==> config.mk <==
export PLATFORM = ihp-sg13g2
export DESIGN_NAME = alu_pipe
export DESIGN_NICKNAME = d
export VERILOG_FILES = /design/src/rtl/alu_pkg.sv /design/src/rtl/alu_mul_seq.sv /design/src/rtl/alu_pipe.sv
export SDC_FILE = /design/constraint.sdc
export NUM_CORES = 1
export LEC_CHECK = 0
export BUFFER_PORTS_ARGS = -buffer_cell sg13g2_buf_4
export CAP_MARGIN = 30
export CELL_PAD_IN_SITES_DETAIL_PLACEMENT = 1
export CELL_PAD_IN_SITES_GLOBAL_PLACEMENT = 1
export CORE_ASPECT_RATIO = 1.25
export CORE_MARGIN = 25
export CORE_UTILIZATION = 41
export DETAILED_ROUTE_END_ITERATION = 10
export HOLD_SLACK_MARGIN = 0.05
export PLACE_DENSITY_LB_ADDON = 0.12
export SYNTH_ARGS = -nofsm -noshare
export SYNTH_HDL_FRONTEND = slang
export SYNTH_SLANG_ARGS = --single-unit
==> constraint.sdc <==
create_clock -name clk -period 1.35 [get_ports clk]
set_input_delay 0.0675 -clock clk [delete_from_list [all_inputs] [get_ports clk]]
set_output_delay 0.0675 -clock clk [all_outputs]
set_load 0.005 [all_outputs]
==> src/rtl/alu_pkg.sv <==
// Shared definitions for the pipelined ALU: opcode encodings, FSM state type and result flags.
package alu_pkg;

    localparam int unsigned OPW = 4;

    typedef logic [OPW-1:0] opcode_t;

    localparam opcode_t OP_NOP = 4'd0;
    localparam opcode_t OP_ADD = 4'd1;
    localparam opcode_t OP_SUB = 4'd2;
    localparam opcode_t OP_AND = 4'd3;
    localparam opcode_t OP_NOT = 4'd4;
    localparam opcode_t OP_OR  = 4'd5;
    localparam opcode_t OP_XOR = 4'd6;
    localparam opcode_t OP_SHL = 4'd7;
    localparam opcode_t OP_SHR = 4'd8;
    localparam opcode_t OP_MUL = 4'd9;

    typedef enum logic [0:0] {
        StIdle,
        StMult
    } state_e;

    typedef struct packed {
        logic zero;
        logic carry;
        logic neg;
        logic ovf;
        logic ill;
    } flags_t;

endpackage

==> src/rtl/alu_mul_seq.sv <==
// Iterative shift-add multiplier: one multiplier bit per cycle, WIDTH cycles after start.
// done_o marks the final iteration; product_o carries that iteration's sum the same cycle.
module alu_mul_seq #(
    parameter int unsigned WIDTH = 8
) (
    input  logic               clk,
    input  logic               rst_n,
    input  logic               start_i,
    input  logic [WIDTH-1:0]   a_i,
    input  logic [WIDTH-1:0]   b_i,
    output logic               done_o,
    output logic [2*WIDTH-1:0] product_o
);

    localparam int unsigned CW = (WIDTH > 1) ? $clog2(WIDTH) : 1;

    logic                 busy_q, busy_d;
    logic [CW-1:0]        cnt_q, cnt_d;
    logic [2*WIDTH-1:0]   mcand_q, mcand_d;
    logic [WIDTH-1:0]     mplier_q, mplier_d;
    logic [2*WIDTH-1:0]   acc_q, acc_d;
    logic [2*WIDTH-1:0]   acc_step;

    always_comb begin
        acc_step  = mplier_q[0] ? (acc_q + mcand_q) : acc_q;
        done_o    = busy_q && (cnt_q == CW'(WIDTH - 1));
        product_o = acc_step;
    end

    always_comb begin
        busy_d   = busy_q;
        cnt_d    = cnt_q;
        mcand_d  = mcand_q;
        mplier_d = mplier_q;
        acc_d    = acc_q;
        if (start_i) begin
            busy_d   = 1'b1;
            cnt_d    = '0;
            mcand_d  = {{WIDTH{1'b0}}, a_i};
            mplier_d = b_i;
            acc_d    = '0;
        end else if (busy_q) begin
            acc_d    = acc_step;
            mcand_d  = mcand_q << 1;
            mplier_d = mplier_q >> 1;
            cnt_d    = cnt_q + 1'b1;
            if (done_o) begin
                busy_d = 1'b0;
            end
        end
    end

    always_ff @(posedge clk or negedge rst_n) begin
        if (!rst_n) begin
            busy_q   <= 1'b0;
            cnt_q    <= '0;
            mcand_q  <= '0;
            mplier_q <= '0;
            acc_q    <= '0;
        end else begin
            busy_q   <= busy_d;
            cnt_q    <= cnt_d;
            mcand_q  <= mcand_d;
            mplier_q <= mplier_d;
            acc_q    <= acc_d;
        end
    end

endmodule

==> src/rtl/alu_pipe.sv <==
// Single-stage ALU with valid/ready handshakes on both sides and registered result/flags.
// Define ALU_PIPE_MUL_EN to add the multi-cycle MUL opcode; otherwise opcode 9 is illegal.
module alu_pipe
    import alu_pkg::*;
#(
    parameter int unsigned WIDTH = 8,
    parameter int unsigned SHW   = $clog2(WIDTH)
) (
    input  logic             clk,
    input  logic             rst_n,
    input  logic             in_valid,
    output logic             in_ready,
    input  logic [OPW-1:0]   opcode,
    input  logic [WIDTH-1:0] alu_in1,
    input  logic [WIDTH-1:0] alu_in2,
    output logic             out_valid,
    input  logic             out_ready,
    output logic [WIDTH-1:0] alu_out,
    output logic             zero,
    output logic             carry,
    output logic             neg,
    output logic             ovf,
    output logic             ill
);

    logic               accept;
    logic               out_free;
    logic               is_mul;

    logic               out_valid_q, out_valid_d;
    logic [WIDTH-1:0]   alu_out_q, alu_out_d;
    flags_t             flags_q, flags_d;

    logic [WIDTH:0]     sum_w;
    logic [WIDTH:0]     diff_w;
    logic [2*WIDTH-1:0] shl_w;
    logic [SHW-1:0]     shamt;
    logic [WIDTH-1:0]   res;
    logic               res_c;
    logic               res_v;
    logic               res_ill;

    function automatic flags_t make_flags(logic [WIDTH-1:0] r, logic c, logic v, logic i);
        flags_t f;
        f.zero  = (r == '0);
        f.carry = c;
        f.neg   = r[WIDTH-1];
        f.ovf   = v;
        f.ill   = i;
        return f;
    endfunction

    assign out_free = !out_valid_q || out_ready;
    assign accept   = in_valid && in_ready;

    // Single-cycle datapath; MUL is produced by the sequential multiplier instead.
    always_comb begin
        shamt   = alu_in2[SHW-1:0];
        sum_w   = {1'b0, alu_in1} + {1'b0, alu_in2};
        diff_w  = {1'b0, alu_in1} - {1'b0, alu_in2};
        shl_w   = {{WIDTH{1'b0}}, alu_in1} << shamt;
        res     = '0;
        res_c   = 1'b0;
        res_v   = 1'b0;
        res_ill = 1'b0;
        case (opcode)
            OP_NOP: res = '0;
            OP_ADD: begin
                res   = sum_w[WIDTH-1:0];
                res_c = sum_w[WIDTH];
                res_v = (alu_in1[WIDTH-1] == alu_in2[WIDTH-1]) &&
                        (sum_w[WIDTH-1] != alu_in1[WIDTH-1]);
            end
            OP_SUB: begin
                res   = diff_w[WIDTH-1:0];
                res_c = diff_w[WIDTH];
                res_v = (alu_in1[WIDTH-1] != alu_in2[WIDTH-1]) &&
                        (diff_w[WIDTH-1] != alu_in1[WIDTH-1]);
            end
            OP_AND: res = alu_in1 & alu_in2;
            OP_NOT: res = ~alu_in1;
            OP_OR:  res = alu_in1 | alu_in2;
            OP_XOR: res = alu_in1 ^ alu_in2;
            OP_SHL: begin
                res   = shl_w[WIDTH-1:0];
                res_c = shl_w[WIDTH];
            end
            OP_SHR: res = alu_in1 >> shamt;
            default: res_ill = 1'b1;
        endcase
    end

`ifdef ALU_PIPE_MUL_EN
    state_e             state_q, state_d;
    logic               mul_start;
    logic               mul_done;
    logic [2*WIDTH-1:0] mul_prod;

    assign is_mul    = (opcode == OP_MUL);
    assign mul_start = accept && is_mul;

    always_ff @(posedge clk or negedge rst_n) begin
        if (!rst_n) begin
            state_q <= StIdle;
        end else begin
            state_q <= state_d;
        end
    end

    always_comb begin
        state_d = state_q;
        case (state_q)
            StIdle: if (mul_start) state_d = StMult;
            StMult: if (mul_done)  state_d = StIdle;
            default: state_d = StIdle;
        endcase
    end

    always_comb begin
        in_ready = rst_n && (state_q == StIdle) && out_free;
    end

    alu_mul_seq #(
        .WIDTH(WIDTH)
    ) u_mul (
        .clk      (clk),
        .rst_n    (rst_n),
        .start_i  (mul_start),
        .a_i      (alu_in1),
        .b_i      (alu_in2),
        .done_o   (mul_done),
        .product_o(mul_prod)
    );
`else
    assign is_mul = 1'b0;

    always_comb begin
        in_ready = rst_n && out_free;
    end
`endif

    always_comb begin
        out_valid_d = out_valid_q;
        alu_out_d   = alu_out_q;
        flags_d     = flags_q;
        if (out_valid_q && out_ready) begin
            out_valid_d = 1'b0;
        end
        if (accept && !is_mul) begin
            out_valid_d = 1'b1;
            alu_out_d   = res;
            flags_d     = make_flags(res, res_c, res_v, res_ill);
        end
`ifdef ALU_PIPE_MUL_EN
        // Output register is guaranteed free here: MUL was only accepted with it draining.
        if (mul_done) begin
            out_valid_d = 1'b1;
            alu_out_d   = mul_prod[WIDTH-1:0];
            flags_d     = make_flags(mul_prod[WIDTH-1:0], |mul_prod[2*WIDTH-1:WIDTH],
                                     1'b0, 1'b0);
        end
`endif
    end

    always_ff @(posedge clk or negedge rst_n) begin
        if (!rst_n) begin
            out_valid_q <= 1'b0;
            alu_out_q   <= '0;
            flags_q     <= '0;
        end else begin
            out_valid_q <= out_valid_d;
            alu_out_q   <= alu_out_d;
            flags_q     <= flags_d;
        end
    end

    assign out_valid = out_valid_q;
    assign alu_out   = alu_out_q;
    assign zero      = flags_q.zero;
    assign carry     = flags_q.carry;
    assign neg       = flags_q.neg;
    assign ovf       = flags_q.ovf;
    assign ill       = flags_q.ill;

endmodule

== Word-level counts from Yosys, hierarchy flattened ==
Index checks and enable logic that the tools add are counted.
Cells by class
  shift operators: 2
  mux-type cells: 6
  add/sub/neg operators: 2
  reductions and logical operators: 11
  bitwise logic cells: 4
  eq/ne operators: 12
Operator list (number)
  case mux 8 bit (8 select lines): 1
  == test 4 x 3 -> 1 bit, second input constant: 4
  adder 8 x 8 -> 9 bit: 1
  OR reduction 9 bit: 1
  << shifter 8 x 3 -> 9 bit: 1
  subtractor 8 x 8 -> 9 bit: 1
  bitwise AND 8 bit: 1
  == test 4 x 2 -> 1 bit, second input constant: 2
  zero test 8 bit: 1
  NOT 8 bit: 1
  OR 8 bit: 1
  >> shifter 8 x 3 -> 8 bit: 1
  bitwise XOR 8 bit: 1
  logical AND 1 bit: 5
  == test 4 x 1 -> 1 bit, second input constant: 1
  == test 4 bit, second input constant: 1
  zero test 4 bit: 1
  two-way mux 1 bit: 3
  inequality test 1 bit: 3
  case mux 1 bit (3 select lines): 1
  case mux 1 bit (2 select lines): 1
  nonzero test 2 bit: 1
  == test 1 bit: 1
  zero test 1 bit: 1
  logical OR 1 bit: 1
Word-level totals
  register bits after elaboration: 14
  input port bits: 24
  logic and storage cells: 44
  output and inout port bits: 15

== Longest topological paths before layout ==
Gate-level depths: netlist of run 1.
  depth after elaboration: 5
  mapped depth: 12
  depth with buffers taken out: 9

== Worst setup path after synthesis of run 1 ==
Ideal clock, no wire load.
  path kind: input -> register
  start point: in alu_in1[2]
  end point: reg alu_out_q[7], in the netlist alu_out[7]
  buffers on the path: 2
  setup slack: -0.071 ns
  arrival: 1.299 ns
  setup time: 0.122 ns
  stages on the path: 11
  required time: 1.228 ns
  cell sequence: buf_8 -> inv_2 -> a221oi_1 -> o21ai_1 -> a21o_2 -> a221oi_1 -> buf_4 -> nor4_1 -> nor3_2 -> nand4_1 -> mux2_1
On the way
  word-level cells in the longest chain between the ends: 2
  elaborated cells between the ends (all ways): 5
  those cells by class: 2 x add/sub; 2 x shift; 1 x mux
RTL lines
  from (decl): RTL line alu_pipe.sv:14  | input logic [WIDTH-1:0] alu_in1,
  subtractor 8 x 8 -> 9 bit (tied with other cells): RTL line alu_pipe.sv:60  | diff_w = {1'b0, alu_in1} - {1'b0, alu_in2};
  case mux 8 bit (8 select lines) *: RTL line alu_pipe.sv:66  | case (opcode)
  to (signal assigned): RTL line alu_pipe.sv:172  | alu_out_q <= alu_out_d;
  to (decl): RTL line alu_pipe.sv:31  | logic [WIDTH-1:0] alu_out_q, alu_out_d;
Mark *: on every way between the ends. The rest lies on a longest branch, timed or not.
A chain may end at the register's enable or synchronous reset.

== Final worst setup path of run 1 ==
  start point: in alu_in1[1]
  end point: reg flags_q, in the netlist zero
On the way
  word-level cells in the longest chain between the ends: 3
  elaborated cells between the ends (all ways): 10
  those cells by class: 2 x add/sub; 2 x shift; 1 x mux; 4 x bitwise; 1 x reduce/logical
RTL lines
  subtractor 8 x 8 -> 9 bit (tied with other cells): RTL line alu_pipe.sv:60
  case mux 8 bit (8 select lines) *: RTL line alu_pipe.sv:66
  zero test 8 bit *: RTL line alu_pipe.sv:45  | f.zero = (r == '0);
  to (signal assigned): RTL line alu_pipe.sv:173  | flags_q <= flags_d;
  to (decl): RTL line alu_pipe.sv:32  | flags_t flags_q, flags_d;
Marked as above.

==> out/metrics.csv, run 1 <==
metric;value;unit
drt via density;6.16;
setup violators final;5;
Max-cap violations;0;
Port-buffer cells;38;
1st-pass router iterations;4;
main combinational cell family by area after synthesis;simple AND/OR/NAND/NOR gates;
CTS sink cnt;13;
xor and xnor area share after synthesis;4.27;%
TritonCTS clock tree;built;
DR iter-0 viols;200;
FP Rows;29;
syn_area_per_cell;12.0;um^2
RSZ-0062 raised after global routing;yes;
commonest non-fill, non-tap cells in the layout;113 x buf_1, 39 x buf_4, 38 x o21ai_1, 30 x nand2_1, 27 x a21oi_1;
multiplexer area fraction after synthesis;10.5;%
Vias;3048;
#FFs+latches synth;13;
clk_skew;0.000907;ns
largest area contributor in the synthesized netlist;dfrbpq_1;
yosys warns;1;
crit path DAT;1.55;ns
maximum clock frequency;0.667;GHz
post-route cell area;0.00557;mm^2
# hold bufs at CTS;0;
Tapcell Cnt;0;
Netlist cell types;37;
worst hold slack;0.0925;ns
GRT overflow;0;
WL per Instance;25.6;um
Final nets;520;
Post-route DRC;0;
Fin. Hold Viols;0;
CTS root buffer;buf_4;
P per Cell Area;264;mW/mm^2
detailed-route wire length;12.7;mm
htree depth;1;
WL Metal3;5.20;mm
Power, Total;1.47;mW
IO Count;39;
outcome;finished, violations left;
antenna-violating nets left;0;
max-fanout violation count;0;
Tightest Pin Transition;0.363;ns
CP Class;in2reg;
Placed Instances;481;
Compound-Gate Fraction of Synth Area;25.4;%
fin. max-slew vios;0;
final core occ;57.5;%
CP dominant cell by count;o21ai_1;
CP Max Fanout;7;
antenna violations before repair;0;
fillcell total;780;
Setup WS pre-CTS;-0.371;ns
Die Area;0.0225;mm^2
post-synthesis simple-gate area fraction;31.9;%
# diodes;0;
Synth top area share;15.6;%
cells after synthesis;340;
Cell Chain, Critical Path;buf_16 -> nand3_1 -> a221oi_1 -> buf_2 -> o21ai_1 -> a21o_2 -> a221oi_1 -> buf_2 -> o21ai_1 -> o21ai_1 -> nand4_1 -> o21ai_1;
crit share post-route;111;%
DR WL Metal4;423;um
worst vdd ir;2800;uV
Inserted Clock Buffers;3;
Synth Cell Area;0.00408;mm^2
largest net degree at the start of global routing;9;
Synth area leaders;dfrbpq_1 16%, o21ai_1 8.5%, a21oi_1 6.5%, mux2_1 6.2%, nand2_1 5.5%;
setup TNS;-0.703;ns
Seq/Total Area, Yosys;15.6;%
most common cell after layout, fill and taps aside;buf_1;
first-pass GRT wire length;19.6;mm
Setup WS post-layout;-0.150;ns
latest clock arrival within the worst-skew pair;0.17;ns
Die Span X;139;um
fin cells;495;
HPWL after DPL;10.8;mm
WL Metal2;7.03;mm
Initial Util;42.1;%
vias in the first global route;3017;
clk slew on worst S/H paths;0.04;ns
Leak;233;nW
Worst Path Required;1.40;ns
kind of end point of the critical path;flop;
share of layout cells above drive strength 1;18.2;%
net count after synthesis;364;
Critical Path Max Stage Delay;0.18;ns
GP Congestion;0.520;
Core ar.;0.00968;mm^2
Die Y;162;um
worst hold-check path type;in2async;
Layout area overhead;36.5;%
top_reg_cell synth;dfrbpq_1;
clk buf depth;2;
Slowest cell on crit path;a221oi_1;
min cycle time layout;1.50;ns
Max-Slew Margin vs Limit;85.5;%
GRT Resource Usage Total;7.45;%
failing checks;negative setup slack;
dpl cell area;0.00532;mm^2
Setup crit start kind;input port;
==> kinds of logic (layout without fill, tap and decap cells) <==
| kind of cell | count (synthesis) | in the layout |
|---|---|---|
| compound gates | 101 | 101 |
| xor+xnor | 12 | 12 |
| mux | 20 | 20 |
| simple gates | 144 | 144 |
| flops | 13 | 13 |
| buf+inv | 50 | 205 |
==> worst paths after layout <==
kind                       startpoint          to  slack [ns]  depth (start not counted)
max in group asynchronous       rst_n         ovf        0.97                          2
min reg2reg                alu_out[2]  alu_out[2]        0.29                          2
min                             rst_n         ill        0.09                          1
max                        alu_in1[1]        zero       -0.15                         12
min in group clk            out_ready   out_valid        0.12                          3
max reg2reg                 out_valid        zero           0                          8
==> synthesized netlist by cell type (all sizes together) (3+ instances only) <==
cell,instances
a21o,4
a21oi,29
a221oi,14
a22oi,16
and2,7
and4,3
buf,28
dfrbpq,13
inv,22
mux2,17
mux4,3
nand2,31
nand2b,15
nand3,13
nand4,9
nor2,24
nor2b,12
nor3,15
nor4,7
o21ai,38
xnor2,7
xor2,5
==> timing repair <==
action / 4_1_cts / 5_1_grt
pin swaps: 11 / 17
setup endpoints to repair: 6 / 7
setup buffers: 3 / 8
gates cloned: 0 / 0
resized for setup: 8 / 7
==> report_power, final <==
| part | switching (mW) | total [mW] | internal (mW) |
|---|---|---|---|
| Combinational | 0.333 | 0.682 | 0.349 |
| Sequential | 0.0228 | 0.627 | 0.604 |
| Clock | 0.0769 | 0.161 | 0.0841 |
==> flip-flops by register name, summed over array words and instances (netlist names) <==
name,flops
zero,1
carry,1
out_valid,1
alu_out,8
ovf,1
ill,1
==> worst max-delay path: cells and delay by family <==
| kind | cells | cell delay [ns] |
|---|---|---|
| AO/OA/AOI/OAI | 7 | 0.90 |
| buffers and inverters | 3 | 0.35 |
| AND/OR/NAND/NOR | 2 | 0.24 |
==> final cells by class <==
type	instances	area, um^2	share of cell area [%]
timing repair buffer	179	1730	31.1
inverter	22	152	2.74
clock inverter	1	5.44	0.0978
multi-input combinational	277	3000	53.8
clock buffer	3	43.5	0.782
sequential	13	637	11.4
==> routing by layer <==
| layer | global-route usage [%] | vias to the layer above | share of wire [%] |
|---|---|---|---|
| Metal1 | - | 1554 | - |
| Metal2 | 20.3 | 1429 | 56 |
| Metal3 | 10.6 | 65 | 41 |
| Metal4 | 0 | 0 | 3.3 |
| Metal5 | 0 | - | 0 |
No activity file was read; power rests on OpenSTA's default activity.
==> run 2, diff against run 1 <==
ABC_AREA = 1   (was default)
CORE_UTILIZATION = 38   (was 41)
==> out/metrics.csv, run 2 <==
metric;value;unit;change
Max-Slew Margin vs Limit;85.7;%;was 85.5%
Cell Chain, Critical Path;buf_8 -> buf_1 -> nand2_1 -> o21ai_1 -> o21ai_1 -> inv_1 -> a21oi_1 -> nand4_1 -> nand3b_1 -> nor3_2 -> nand2b_1 -> nor2_2 -> nand2_2 -> nand2_2;;was buf_16 -> nand3_1 -> a221oi_1 -> buf_2 -> o21ai_1 -> a21o_2 -> a221oi_1 -> buf_2 -> o21ai_1 -> o21ai_1 -> nand4_1 -> o21ai_1
Hold Path Stages;3;;
post-route cell area;0.00480;mm^2;was 0.00557 mm^2
commonest non-fill, non-tap cells in the layout;84 x buf_1, 61 x nand2_1, 50 x nor2_1, 47 x inv_1, 40 x buf_4;;was 113 x buf_1, 39 x buf_4, 38 x o21ai_1, 30 x nand2_1, 27 x a21oi_1
Initial Util;39.6;%;was 42.1%
dpl cell area;0.00454;mm^2;was 0.00532 mm^2
Layout area overhead;42.2;%;was 36.5%
P per Cell Area;277;mW/mm^2;was 264 mW/mm^2
top post-synthesis cells by count;68 x nand2_1, 54 x nor2_1, 49 x inv_1, 37 x nand3_1, 24 x a21oi_1;;was 38 x o21ai_1, 31 x nand2_1, 29 x a21oi_1, 24 x nor2_1, 18 x inv_1
CTS root buffer;buf_4;;unchanged
setup violators final;0;;was 5
Netlist cell types;30;;was 37
HPWL after DPL;9.25;mm;was 10.8 mm
min cycle time layout;1.28;ns;was 1.50 ns
cells after synthesis;337;;was 340
RSZ-0062 raised after global routing;yes;;unchanged
vias in the first global route;2653;;was 3017
share of layout cells above drive strength 1;19.6;%;was 18.2%
CP Class;in2reg;;unchanged
final core occ;56.3;%;was 57.5%
Final nets;495;;was 520
antenna violations before repair;0;;unchanged
Fin. Hold Viols;0;;unchanged
Max-cap violations;0;;unchanged
first-pass GRT wire length;16.5;mm;was 19.6 mm
clk buf depth;2;;unchanged
GRT Resource Usage Total;6.83;%;was 7.45%
top_reg_cell synth;dfrbpq_1;;unchanged
Synth top area share;18.9;%;was 15.6%
Critical Path Max Stage Delay;0.19;ns;was 0.18 ns
r2r setup slk;0.12;ns;was 0 ns
Vias;2622;;was 3048
Tapcell Cnt;0;;unchanged
Die Area;0.0209;mm^2;was 0.0225 mm^2
most common cell after layout, fill and taps aside;buf_1;;unchanged
Setup crit start kind;input port;;unchanged
most common cell in the netlist;nand2_1;;was o21ai_1
IO Count;39;;unchanged
Tightest Pin Transition;0.357;ns;was 0.363 ns
Synth Cell Area;0.00338;mm^2;was 0.00408 mm^2
Post-route DRC;0;;unchanged
fin. max-slew vios;0;;unchanged
Synth area leaders;dfrbpq_1 19%, nand2_1 15%, nor2_1 12%, nand3_1 9.9%, inv_1 7.9%;;was dfrbpq_1 16%, o21ai_1 8.5%, a21oi_1 6.5%, mux2_1 6.2%, nand2_1 5.5%
Die Y;155;um;was 162 um
detailed-route wire length;10.3;mm;was 12.7 mm
TritonCTS clock tree;built;;unchanged
Leak;199;nW;was 233 nW
yosys warns;1;;unchanged
latest clock arrival within the worst-skew pair;0.17;ns;about the same
fillcell total;747;;was 780
Reg area;637;um^2;unchanged
Core ar.;0.00852;mm^2;was 0.00968 mm^2
crit path DAT;1.34;ns;was 1.55 ns
Placed Instances;459;;was 481
Hold EP;ill;;
Setup WS post-layout;0.0691;ns;was -0.150 ns
WL per Instance;22.0;um;was 25.6 um
worst vdd ir;3320;uV;was 2800 uV
CTS sink cnt;13;;unchanged
Worst R2R Start;out_valid;;unchanged
clk_skew;0.000930;ns;was 0.000907 ns
Inserted Clock Buffers;3;;unchanged
syn_area_per_cell;10.0;um^2;was 12.0 um^2
crit share post-route;94.9;%;was 111%
Worst Min Path Start;opcode[3];;
Worst Path Required;1.41;ns;was 1.40 ns
drt via density;5.58;;was 6.16
Buf/Inv on CP;3;;unchanged
# diodes;0;;unchanged
FP Rows;27;;was 29
outcome;finished clean;;was finished, violations left
antenna-violating nets left;0;;unchanged
worst hold-check path type;in2reg;;was in2async
CP Max Fanout;8;;was 7
1st-pass router iterations;4;;unchanged
GP Congestion;0.514;;was 0.520
largest area contributor in the synthesized netlist;dfrbpq_1;;unchanged
Setup WS pre-CTS;-0.166;ns;was -0.371 ns
kind of end point of the critical path;flop;;unchanged
GRT overflow;0;;unchanged
setup TNS;0;ns;was -0.703 ns
CP delay by family, top;simple AND/OR/NAND/NOR gates;;was compound AO/OA/AOI/OAI gates
htree depth;1;;unchanged
area of the multi-input gates;0.00241;mm^2;was 0.00300 mm^2
Die Span X;134;um;was 139 um
fin cells;470;;was 495
largest net degree at the start of global routing;9;;unchanged
#FFs+latches synth;13;;unchanged
maximum clock frequency;0.781;GHz;was 0.667 GHz
worst hold slack;0.0730;ns;was 0.0925 ns
max-fanout violation count;0;;unchanged
Seq/Total Area, Yosys;18.9;%;was 15.6%
clk slew on worst S/H paths;0.04;ns;about the same
Largest register FFs;8;;unchanged
Slowest cell on crit path;nand4_1;;was a221oi_1
reg-to-reg endpoint;zero;;unchanged
Power, Total;1.33;mW;was 1.47 mW
DR iter-0 viols;151;;was 200
reg2reg path depth;11;;was 8
Port-buffer cells;38;;unchanged
net count after synthesis;361;;was 364
==> run 2: cell types whose count changed in the layout (fill, tap and decap cells not counted), sizes merged, moves of 6 or more <==
cell and delta:
mux2 -13, a221oi -11, nand2b -6, nor3 -7, nand2 +44, nand3 +24, buf -42, o21ai -17
nor2b -9, a22oi -10, nor2 +32, inv +30
==> run 2: what timing repair did <==
action                                  CTS  global route
endpoints found under the setup margin    1             5
hold buffers                              0             0
gates cloned                              0             0
pin swaps                                 0            21
resized for setup                         1            29
setup buffers                             0             8
==> run 2: per-layer routing <==
| layer | vias to the layer above | wire [um] | GRT usage, % |
|---|---|---|---|
| Metal5 | - | 0 | 0 |
| Metal4 | 0 | 512 | 0.266 |
| Metal3 | 64 | 3940 | 9.18 |
| Metal2 | 1177 | 5890 | 19.0 |
| Metal1 | 1381 | - | - |
==> run 2: worst max-delay path by stage <==
| stage | from | to | slack [ns] | cells after the start |
|---|---|---|---|---|
| 3_5_place_dp | opcode[2] | zero | -0.17 | 16 |
| 4_1_cts | out_valid | zero | 0.001 | 11 |
| 2_1_floorplan | alu_in1[1] | zero | 0.06 | 16 |
| 5_1_grt | alu_in1[1] | alu_out[7] | -0.04 | 15 |
| 3_3_place_gp | alu_in2[0] | zero | -0.12 | 13 |
| 6_report | alu_in2[0] | zero | 0.07 | 14 |
==> run 2: kinds of logic after synthesis <==
group / synth area share, %
buffers and inverters: 12.6
and+or+nand+nor: 49.3
muxes: 2.15
xor gates and xnor gates: 1.29
AOI/OAI and AO/OA: 15.7
DFF: 18.9
==> run 2: report_power, final <==
| group | internal [mW] | switching, mW |
|---|---|---|
| combinational | 0.276 | 0.270 |
| clock | 0.0840 | 0.0719 |
| sequential | 0.605 | 0.0250 |
| total | 0.964 | 0.367 |
==> run 2: worst reg2reg max path, delay by kind of cell, from the launching register on <==
kind	cells	stage delay, ns
simple gates	10	0.85
flops	1	0.18
compound gates	1	0.08
==> run 2: final cells by class <==
cell class              instances  share of cell area [%]
clock inverters                 1                   0.113
flip-flops and latches         13                    13.3
clock buffers                   3                   0.907
multi-input cells             264                    50.1
inverters                      52                    6.42
repair buffers                137                    29.2
==> run 3, diff against run 2 <==
CELL_PAD_IN_SITES_DETAIL_PLACEMENT = 0   (was 1)
==> out/metrics.csv, run 3 (synthesis gave the netlist of run 2 again) <==
metric;value;unit;change
outcome;finished clean;;unchanged
1st-pass router iterations;4;;unchanged
dpl cell area;0.00454;mm^2;unchanged
IO Count;39;;unchanged
antenna-violating nets left;0;;unchanged
Leak;259;nW;was 199 nW
Buf/Inv on CP;3;;unchanged
Placed Instances;459;;unchanged
fin cells;466;;was 470
clk buf depth;2;;unchanged
drt via density;5.29;;was 5.58
CP Max Fanout;8;;unchanged
Core ar.;0.00852;mm^2;unchanged
Inserted Clock Buffers;3;;unchanged
crit share post-route;92.1;%;was 94.9%
Largest register FFs;8;;unchanged
crit path DAT;1.30;ns;was 1.34 ns
worst hold-check path type;in2reg;;unchanged
fin. max-slew vios;0;;unchanged
Tapcell Cnt;0;;unchanged
Die Y;155;um;unchanged
commonest non-fill, non-tap cells in the layout;79 x buf_1, 64 x nand2_1, 51 x nor2_1, 50 x inv_1, 42 x buf_4;;was 84 x buf_1, 61 x nand2_1, 50 x nor2_1, 47 x inv_1, 40 x buf_4
clock share of power;11.9;%;was 11.7%
GRT overflow;0;;unchanged
switching pwr;347;uW;was 367 uW
max-fanout violation count;0;;unchanged
post-route cell area;0.00467;mm^2;was 0.00480 mm^2
antenna violations before repair;0;;unchanged
vias in the first global route;2431;;was 2653
fillcell total;554;;was 747
Final nets;491;;was 495
Worst Path Required;1.41;ns;about the same
most common cell after layout, fill and taps aside;buf_1;;unchanged
Reg area;637;um^2;unchanged
Port-buffer cells;38;;unchanged
DR iter-0 viols;134;;was 151
Tightest Pin Transition;0.361;ns;was 0.357 ns
Post-route DRC;0;;unchanged
CTS root buffer;buf_4;;unchanged
Die Span X;134;um;unchanged
# diodes;0;;unchanged
min cycle time layout;1.24;ns;was 1.28 ns
worst vdd ir;3060;uV;was 3320 uV
Max-Slew Margin vs Limit;85.6;%;was 85.7%
clk_skew;0.00156;ns;was 0.000930 ns
share of layout cells above drive strength 1;17.6;%;was 19.6%
Seq pwr share;48.4;%;was 47.3%
setup violators final;0;;unchanged
sw frac;26.7;%;was 27.6%
Initial Util;39.6;%;unchanged
final core occ;54.8;%;was 56.3%
clk slew on worst S/H paths;0.04;ns;about the same
first-pass GRT wire length;14.4;mm;was 16.5 mm
Critical Path Max Stage Delay;0.25;ns;was 0.19 ns
HPWL after DPL;8.00;mm;was 9.25 mm
Fin. Hold Viols;0;;unchanged
kind of end point of the critical path;flop;;unchanged
maximum clock frequency;0.804;GHz;was 0.781 GHz
area of the multi-input gates;0.00237;mm^2;was 0.00241 mm^2
TritonCTS clock tree;built;;unchanged
GP Congestion;0.514;;unchanged
Die Area;0.0209;mm^2;unchanged
Cell Chain, Critical Path;buf_4 -> nand2_1 -> inv_1 -> a21oi_1 -> a21oi_1 -> a221oi_1 -> nand4_1 -> buf_2 -> nor3_2 -> nand2b_1 -> nor2_2 -> nand2_2 -> nand2_2;;was buf_8 -> buf_1 -> nand2_1 -> o21ai_1 -> o21ai_1 -> inv_1 -> a21oi_1 -> nand4_1 -> nand3b_1 -> nor3_2 -> nand2b_1 -> nor2_2 -> nand2_2 -> nand2_2
htree depth;1;;unchanged
Setup WS post-layout;0.107;ns;was 0.0691 ns
detailed-route wire length;8.94;mm;was 10.3 mm
WL per Instance;19.2;um;was 22.0 um
Setup WS pre-CTS;-0.107;ns;was -0.166 ns
GRT Resource Usage Total;5.93;%;was 6.83%
largest net degree at the start of global routing;9;;unchanged
Setup crit start kind;input port;;unchanged
P per Cell Area;278;mW/mm^2;was 277 mW/mm^2
Combinational Power Share;39.6;%;was 41.0%
Max-cap violations;0;;unchanged
CP delay by family, top;simple AND/OR/NAND/NOR gates;;unchanged
Vias;2465;;was 2622
P_int;951;uW;was 964 uW
CTS sink cnt;13;;unchanged
Layout area overhead;38.4;%;was 42.2%
CP Class;in2reg;;unchanged
latest clock arrival within the worst-skew pair;0.17;ns;about the same
FP Rows;27;;unchanged
Slowest cell on crit path;a221oi_1;;was nand4_1
run 3: changes by cell type in the layout (fill, tap and decap cells not counted), sizes merged:
cell / previous run / this run
buf: 140 / 136
run 3: what timing repair did:
action,in CTS,in global routing
setup buffers,0,3
setup endpoints to repair,0,3
hold buffers,0,0
gates resized for setup,0,14
run 3: per-stage QoR:
stage | total power [mW] | setup TNS, ns | hold slack, ns
final | 1.30 | 0 | 0.0698
after global routing | 1.39 | -0.0247 | 0.0736
after CTS | 1.29 | 0 | 0.0669
after detailed placement | 1.14 | -0.138 | 0.250
after global placement | 1.13 | -0.140 | 0.248
after floorplan | 0.874 | 0 | 0.165
run 3: metal layers:
| layer | vias to the layer above | part of all wire [%] | track usage [%] | wire length (um) |
|---|---|---|---|---|
| Metal5 | - | 0 | 0 | 0 |
| Metal4 | 0 | 3.7 | 0 | 334 |
| Metal3 | 50 | 41 | 8.82 | 3680 |
| Metal2 | 1050 | 55 | 15.7 | 4920 |
| Metal1 | 1365 | - | - | - |
run 3: worst register-to-register path, delay by kind of cell (launching register included):
family | cells | stage delay (ns)
AOI/OAI and AO/OA | 1 | 0.07
DFF | 1 | 0.19
and+or+nand+nor | 10 | 0.84
run 3: path summary, 6_finish.rpt:
path | start | end | slack, ns | cells after the start
min in group asynchronous | rst_n | ill | 0.28 | 2
worst min-delay path | opcode[3] | ill | 0.07 | 3
worst min register to register | ill | ill | 0.30 | 2
worst max-delay path | alu_in2[0] | zero | 0.11 | 13
max in group asynchronous | rst_n | ovf | 0.82 | 3
worst max register to register | out_valid | zero | 0.15 | 11
run 3: final cells by class:
| class | count | share of cell area, % |
|---|---|---|
| Inverter | 52 | 6.33 |
| Timing Repair Buffer | 133 | 28.2 |
| Clock buffer | 3 | 0.932 |
| Multi-Input combinational cell | 264 | 50.8 |
| Clock inverter | 1 | 0.117 |
| Sequential cell | 13 | 13.6 |
run 3: power by group through the flow:
stage | clock [mW] | combinational [mW] | sequential [mW]
detailed placement | 0 | 0.502 | 0.636
global placement | 0 | 0.500 | 0.634
CTS | 0.158 | 0.504 | 0.631
floorplan | 0 | 0.243 | 0.631
global route | 0.178 | 0.576 | 0.635
finish | 0.155 | 0.514 | 0.629
